<file path="src/rtl/bit_serializer.sv">
// Parallel-to-serial shifter with a one-word hold buffer; frames go out MSB first, back to back.
// Build option: define BIT_SERIALIZER_PARITY_EN to append an even-parity bit to every frame.
module bit_serializer #(
  parameter int   WIDTH      = 8,
  parameter logic IDLE_LEVEL = 1'b0
) (
  input  logic             clk,
  input  logic             rstn,
  input  logic [WIDTH-1:0] in_data,
  input  logic             in_valid,
  output logic             in_ready,
  output logic             data_out,
  output logic             data_valid,
  output logic             frame_start,
  output logic             busy
);

  localparam int CW = $clog2(WIDTH + 1);
`ifdef BIT_SERIALIZER_PARITY_EN
  localparam int FRAME = WIDTH + 1;
`else
  localparam int FRAME = WIDTH;
`endif
  localparam logic [CW-1:0] LAST = CW'(FRAME - 1);

  typedef enum logic {IDLE, SHIFT} state_t;

  state_t           state_q;
  logic             hold_full_q;
  logic [WIDTH-1:0] hreg_q;
  logic [WIDTH-1:0] sreg_q;
  logic [CW-1:0]    cnt_q;
  logic             accept;
  logic             frame_end;
  logic             load;
  logic             shift_bit;

  assign accept    = in_valid && !hold_full_q;
  assign frame_end = (state_q == SHIFT) && (cnt_q == LAST);
  // Hold-to-shift transfer: from IDLE, or seamlessly at the last bit of a running frame.
  assign load      = hold_full_q && ((state_q == IDLE) || frame_end);

  always_ff @(posedge clk or negedge rstn) begin
    if (!rstn) begin
      state_q     <= IDLE;
      hold_full_q <= 1'b0;
      hreg_q      <= '0;
      sreg_q      <= '0;
      cnt_q       <= '0;
    end else begin
      if (accept) begin
        hreg_q      <= in_data;
        hold_full_q <= 1'b1;
      end
      if (load) begin
        sreg_q      <= hreg_q;
        hold_full_q <= 1'b0;
        cnt_q       <= '0;
        state_q     <= SHIFT;
      end else begin
        case (state_q)
          IDLE: state_q <= IDLE;
          SHIFT: begin
            sreg_q <= sreg_q << 1;
            if (frame_end) begin
              cnt_q   <= '0;
              state_q <= IDLE;
            end else begin
              cnt_q <= cnt_q + CW'(1);
            end
          end
          default: state_q <= IDLE;
        endcase
      end
    end
  end

`ifdef BIT_SERIALIZER_PARITY_EN
  logic par_q;

  always_ff @(posedge clk or negedge rstn) begin
    if (!rstn)     par_q <= 1'b0;
    else if (load) par_q <= ^hreg_q;
  end

  // After WIDTH data bits the counter points at the trailing parity slot.
  assign shift_bit = (cnt_q == CW'(WIDTH)) ? par_q : sreg_q[WIDTH-1];
`else
  assign shift_bit = sreg_q[WIDTH-1];
`endif

  assign in_ready    = !hold_full_q;
  assign data_valid  = (state_q == SHIFT);
  assign data_out    = (state_q == SHIFT) ? shift_bit : IDLE_LEVEL;
  assign frame_start = (state_q == SHIFT) && (cnt_q == '0);
  assign busy        = (state_q == SHIFT) || hold_full_q;

endmodule

</file>
<file path="config.mk">
export PLATFORM = asap7
export DESIGN_NAME = bit_serializer
export DESIGN_NICKNAME = d
export VERILOG_FILES = /design/src/rtl/bit_serializer.sv
export SDC_FILE = /design/constraint.sdc
export NUM_CORES = 1
export LEC_CHECK = 0
export BUFFER_PORTS_ARGS = -buffer_cell BUFx2_ASAP7_75t_R
export CORE_ASPECT_RATIO = 1.25
export CORE_UTILIZATION = 61
export CORNER = TC
export DETAILED_ROUTE_END_ITERATION = 6
export HOLD_SLACK_MARGIN = 3.0
export PLACE_DENSITY_LB_ADDON = 0.15
export SYNTH_ARGS = -nofsm -noshare
export SYNTH_HDL_FRONTEND = slang
export SYNTH_SLANG_ARGS = --single-unit
</file>
<file path="constraint.sdc">
# times in ps, capacitances in fF
create_clock -name clk -period 390 [get_ports clk]
set_clock_uncertainty 15 [all_clocks]
set_input_delay 58.5 -clock clk [delete_from_list [all_inputs] [get_ports clk]]
set_output_delay 58.5 -clock clk [all_outputs]
set_load 1 [all_outputs]
</file>
==> out/results.tsv, run 1 <==
stage	metric	value	unit
cts	worstSkewPairLatency	45	ps
drt	viasPerCell	5.602	
sta	setup_tns	0	ps
critical_path	critPathArrivalTime	244	ps
global_routing	grt_overflow	0	
cts	clk_pin_slew	32	ps
finish	layout-drive-gt1-share	0.2426	
cts	ctsResizeCount	0	
floorplanning	core_area	24.20	um2
finish	area_growth_syn_to_layout	20.43	%
cts	root_buffer	BUFx2	
yosys	yosysTopAreaCell	DFFASRHQNx1	
cts	cts_made_buffers	3	
yosys	yosysSeqAreaShare	0.5336	
sta	period_needed	317.1	ps
yosys	synthArstFlopShare	1.000	
yosys	syn_avg_cell_area	0.1579	um2
drt	ant_nets	0	
drt	drt_iter0_drc	14	
cts	cts_max_level	1	
critical_path	critPathLaunchType	register	
drt	drt-pass1-iter-count	3	
pwr	cellPowerDensity	14510	nW/um2
finish	n_antenna_cell	0	
cts	cts_tree	built	
finish	multi_input_area	6.313	um2
yosys	synth_top_area_frac	0.5336	
yosys	synth_warnings	1	
yosys	synth_seq_cells	22	
critical_path	startpoint	hold_full_q$_DFFE_PN0P_	
critical_path	worst-path-max-fanout	15	
critical_path	critPathRequiredTime	317	ps
floorplanning	rows	20	
sta	rsz0062_at_grt	false	
sta	drv_slew	0	
finish	fin_util	0.7777	
floorplanning	die_area	49.99	um2
placement	routabilityCongestion	0.5375	
pwr	ir_drop	4.833	mV
hold_path	worstHoldPathType	input pin to register	
sta	finalSetupViolCount	0	
drt	route.detailed.drc	0	
flow_run	cap_viol_max_count	0	
critical_path	rrSetupSlack	112	ps
yosys	synth_area_leaders	DFFASRHQNx1 (53%), NOR2x1 (9.0%), AO221x2 (5.1%)	
hold_path	hp-start	in_data[7]	
finish	fillers	142	
drt	wire_per_inst	1.403	um
finish	nNetsFinal	149	
finish	ff_latch_area	8.340	um2
sta	hold_violations	0	
cts	cts.sinks	22	
floorplanning	initial_core_util	0.6458	
floorplanning	die-height	7.659	um
placement	dp_hpwl	195.7	um
pwr	p_leak	11.11	nW
yosys	synth_commonest_cells	DFFASRHQNx1 (22), NOR2x1 (16), INVx1 (11), AND3x1 (8), AO21x1 (8)	
sta	period_share	0.8132	
critical_path	worstSetupPathType	register to primary output	
sta	worst_slew_pin_slew	119.2	ps
global_routing	grt_max_degree	23	
critical_path	crit_path_end_kind	primary output	
yosys	synthMostInstantiatedCell	DFFASRHQNx1	
placement	portBuffers	15	
cts	post-cts-setup-buffer-count	0	
drt	totalWireLength	247	um
yosys	ys.flop_type	DFFASRHQNx1	
drt	vias	986	
cts	cts_buffer_depth	2	
sta	max_freq	3153	MHz
yosys	netlist_instances	99	
critical_path	worstReg2RegStart	hold_full_q$_DFFE_PN0P_	
cts	cts_hold_buf	0	
sta	slew_headroom	0.6275	
floorplanning	io_pins	16	
yosys	syn_area	15.63	um2
run_status	status	finished clean	
yosys	synthDistinctLibCells	23	
global_routing	grt_pass1_wl	424	um
global_routing	grt_pass1_vias	986	
floorplanning	die_w	6.527	um
global_routing	track_usage	0.06812	
[through the flow]
step           area (um2)  setup WS [ps]  cells  hold WS [ps]  total power, mW
2_1_floorplan       16.55          165.6    120         22.34           0.2324
6_report            18.82          72.86    176         15.21           0.2731
3_5_place_dp        18.53          115.8    172         54.48           0.2488
4_1_cts             18.75          72.42    175         3.618           0.2735
3_3_place_gp        18.53          122.0    172         53.89           0.2463
5_1_grt             18.82          59.70    176         10.47           0.2838
[critical path, stage by stage, from the launching register on]
cell and delay (ps):
DFFASRHQNx1 111, NAND2x1 54, BUFx2 32
[cells in the final DEF, fill, tap and decap left out, types with 2 or more instances in the layout]
master	synthesis	final
BUFx2	3	19
NOR2x1	16	16
BUFx3	1	2
AO221x2	5	5
OR3x1	4	4
OA21x2	3	3
OAI21x1	2	2
NAND2x1	5	5
AO21x1	8	8
TIEHIx1	1	22
INVx1	11	11
DFFASRHQNx1	22	22
AND3x1	8	8
[per-layer routing]
layer  up-vias  GRT usage  wire (um)
M1         385          -          -
M3          65     0.1375        124
M2         523     0.1444         85
M5           0    0.02906         11
M6           0          0          0
M7           -          0          0
M4          13    0.02379         26
[flip-flops by register name, indices dropped and copies added, names as in the netlist]
register,cells
hreg_q,8
data_valid,1
cnt_q,4
hold_full_q,1
sreg_q,8
[power breakdown]
group | internal (mW) | total, mW | switching (mW)
clock | 0.00807 | 0.0258 | 0.0177
sequential | 0.101 | 0.133 | 0.0327
combinational | 0.0600 | 0.114 | 0.0541
[worst paths after layout]
check	to	cells after the start
worst max-delay path	busy	2
worst min-delay path	hreg_q[7]$_DFFE_PN0P_	2
worst max register to register	sreg_q[7]$_DFFE_PN0P_	4
worst min register to register	sreg_q[0]$_DFFE_PN0P_	2
max in group asynchronous	hreg_q[6]$_DFFE_PN0P_	2
min in group asynchronous	cnt_q[3]$_DFFE_PN0P_	2
[layout make-up]
cell class,count,area share
flip-flops and latches,22,0.4431
well taps,40,0.06197
inverters,11,0.02556
repair buffers,18,0.07126
multi-input cells,60,0.3354
clock buffers,3,0.01162
tie cells,22,0.05112
[kinds of logic (layout without fill, tap and decap cells)]
family,Yosys count,in the layout,share of synthesized area
AOI/OAI and AO/OA,22,22,0.1632
and+or+nand+nor,37,37,0.2304
buffers and inverters,16,32,0.05970
xor gates and xnor gates,1,1,0.01026
DFF,22,22,0.5336
other,1,22,0.002799
Power figures use the tool's default switching activity.
==> inputs of run 2 (changes only) <==
- CORE_UTILIZATION: 61 -> 51
- clock period: 390 -> 290 ps (I/O delays scaled with it)
==> out/results.tsv, run 2 (synthesis gave the netlist of run 1 again) <==
stage	metric	value	unit	change
run_status	status	finished clean		unchanged
global_routing	track_usage	0.06154		was 0.06812
sta	slew_headroom	0.7479		was 0.6275
drt	route.detailed.drc	0		unchanged
hold_path	worstHoldPathType	input pin to register		unchanged
pwr	power	0.3894	mW	was 0.2731 mW
sta	fin_ws	16.35	ps	was 72.86 ps
drt	viasPerCell	5.513		was 5.602
sta	setup_tns	0	ps	unchanged
pwr	ir_drop	7.612	mV	was 4.833 mV
critical_path	cp_cell_sequence	BUFx3, NAND2x1, BUFx3, BUFx2		was NAND2x1, BUFx2
placement	routabilityCongestion	0.4988		was 0.5375
global_routing	grt_pass1_vias	1001		was 986
drt	m3WireLength	133	um	was 124 um
critical_path	crit_family	buffers and inverters		was flip-flops
floorplanning	core_area	29.19	um2	was 24.20 um2
critical_path	crit_path_end_kind	primary output		unchanged
pwr	seqPwrFrac	0.433		was 0.488
pwr	cellPowerDensity	19870	nW/um2	was 14510 nW/um2
cts	cts_buffer_depth	2		unchanged
critical_path	slowest_delay	68	ps	was 111 ps
sta	max_freq	3654	MHz	
critical_path	critPathLaunchType	register		unchanged
floorplanning	die-height	8.189	um	was 7.659 um
finish	nNetsFinal	155		was 149
critical_path	critPathRequiredTime	232	ps	was 317 ps
placement	portBuffers	15		unchanged
cts	cts_max_level	1		unchanged
pwr	power_switching	0.1447	mW	was 0.1044 mW
critical_path	worstSetupPathType	register to primary output		unchanged
cts	clk_pin_slew	38	ps	was 32 ps
placement	place_ws	43.24	ps	was 115.8 ps
cts	cts_made_buffers	3		unchanged
floorplanning	rows	22		was 20
finish	layout-drive-gt1-share	0.2797		was 0.2426
finish	largestRegisters	hreg_q (8), sreg_q (8), cnt_q (4)		unchanged
drt	totalWireLength	261	um	was 247 um
finish	n_antenna_cell	0		unchanged
sta	period_share	0.9436		
global_routing	grt_max_degree	15		was 23
pwr	p_leak	12.00	nW	was 11.11 nW
critical_path	crit_slowest_cell	DFFASRHQNx1		unchanged
floorplanning	die_area	56.92	um2	was 49.99 um2
drt	vias	1031		was 986
sta	hold_violations	0		unchanged
sta	period_needed	273.7	ps	
critical_path	critPathArrivalTime	215	ps	was 244 ps
finish	area_growth_syn_to_layout	25.37	%	was 20.43%
pwr	p_int	0.2446	mW	was 0.1687 mW
global_routing	grt_overflow	0		unchanged
sta	rsz0062_at_grt	false		unchanged
critical_path	worst_path_most_repeated_cell	BUFx3		
drt	wire_per_inst	1.396	um	was 1.403 um
pwr	switching_share	0.3718		was 0.3823
critical_path	worst-path-buf-inv	3		was 1
drt	m2_length	98	um	was 85 um
global_routing	grt_pass1_wl	449	um	was 424 um
floorplanning	initial_core_util	0.5355		was 0.6458
cts	cts.sinks	22		unchanged
drt	ant_nets	0		unchanged
sta	finalSetupViolCount	0		unchanged
drt	m4_length	18	um	was 26 um
pwr	p_comb_frac	0.439		was 0.418
floorplanning	die_w	6.951	um	was 6.527 um
sta	worst_slew_pin_slew	80.66	ps	was 119.2 ps
drt	drt-pass1-iter-count	2		was 3
finish	mostFrequentLayoutCells	BUFx2 (22), DFFASRHQNx1 (22), TIEHIx1 (22)		was DFFASRHQNx1 (22), TIEHIx1 (22), BUFx2 (19)
cts	worstSkewPairLatency	49	ps	was 45 ps
floorplanning	io_pins	16		unchanged
cts	root_buffer	BUFx2		unchanged
cts	cts_tree	built		unchanged
drt	drt_iter0_drc	26		was 14
pwr	p_clk_frac	0.129		was 0.094
critical_path	worst-path-max-fanout	11		was 15
flow_run	cap_viol_max_count	0		unchanged
placement	dp_hpwl	190.4	um	was 195.7 um
sta	drv_slew	0		unchanged
==> run 2: cell count changes in the layout (fill, tap and decap cells not counted) <==
cell	previous run	this run
BUFx2	19	22
BUFx3	2	5
BUFx8	0	1
==> run 2: worst min-delay path, delay by kind of cell <==
| family | cells | cell delay [ps] |
|---|---|---|
| AO/OA/AOI/OAI | 1 | 17 |
| buffers and inverters | 1 | 15 |
| AND/OR/NAND/NOR | 1 | 15 |
==> run 2: path summary, 6_finish.rpt <==
kind,slack [ps],from,end,cells past startpoint
min reg2reg,48,hreg_q[0]$_DFFE_PN0P_,sreg_q[0]$_DFFE_PN0P_,2
min in group asynchronous,6,rstn,cnt_q[0]$_DFFE_PN0P_,3
max,16,data_valid$_DFF_PN0_,busy,4
min,5,in_data[1],hreg_q[1]$_DFFE_PN0P_,3
max in group asynchronous,189,rstn,hold_full_q$_DFFE_PN0P_,4
max reg2reg,45,cnt_q[1]$_DFFE_PN0P_,sreg_q[7]$_DFFE_PN0P_,4
==> run 2: final cells by class <==
| class | instances | area [um2] |
|---|---|---|
| fillers | 152 | 9.594 |
| flip-flops and latches | 22 | 8.340 |
| multi-input cells | 60 | 6.313 |
| repair buffers | 24 | 1.823 |
| well taps | 44 | 1.283 |
| tie cells | 22 | 0.9623 |
| inverters | 11 | 0.4811 |
| clock buffers | 4 | 0.3937 |
==> run 2: timing repair <==
action / 4_1_cts / 5_1_grt
setup endpoints to repair: 2 / 0
hold buffers: 4 / 0
gates resized for setup: 0 / 0
endpoints found under the hold margin: 23 / 0
setup buffers: 2 / 0
==> run 2: metal layers <==
| layer | vias to the layer above | track usage | share of wire |
|---|---|---|---|
| M1 | 398 | - | - |
| M2 | 568 | 0.1256 | 0.38 |
| M3 | 54 | 0.1309 | 0.51 |
| M4 | 11 | 0.01865 | 0.069 |
| M5 | 0 | 0.02504 | 0.038 |
| M6 | 0 | 0 | 0 |
| M7 | - | 0 | 0 |
==> run 2: power by group through the flow <==
stage	Combinational [mW]	Clock, mW	Sequential [mW]
final	0.171	0.0501	0.169
after global routing	0.180	0.0524	0.171
after CTS	0.172	0.0498	0.169
after detailed placement	0.162	0	0.175
after global placement	0.161	0	0.174
after floorplan	0.146	0	0.167
==> run 2: per-stage QoR <==
step	cell area, um2	cells	utilization	hold WS, ps
after floorplan	16.55	120	-	7.337
after global placement	18.74	177	0.6419	46.03
after detailed placement	18.74	177	0.6419	46.51
after CTS	19.60	187	0.6713	5.604
after global routing	19.60	187	0.6713	3.134
final	19.60	187	0.6713	5.123
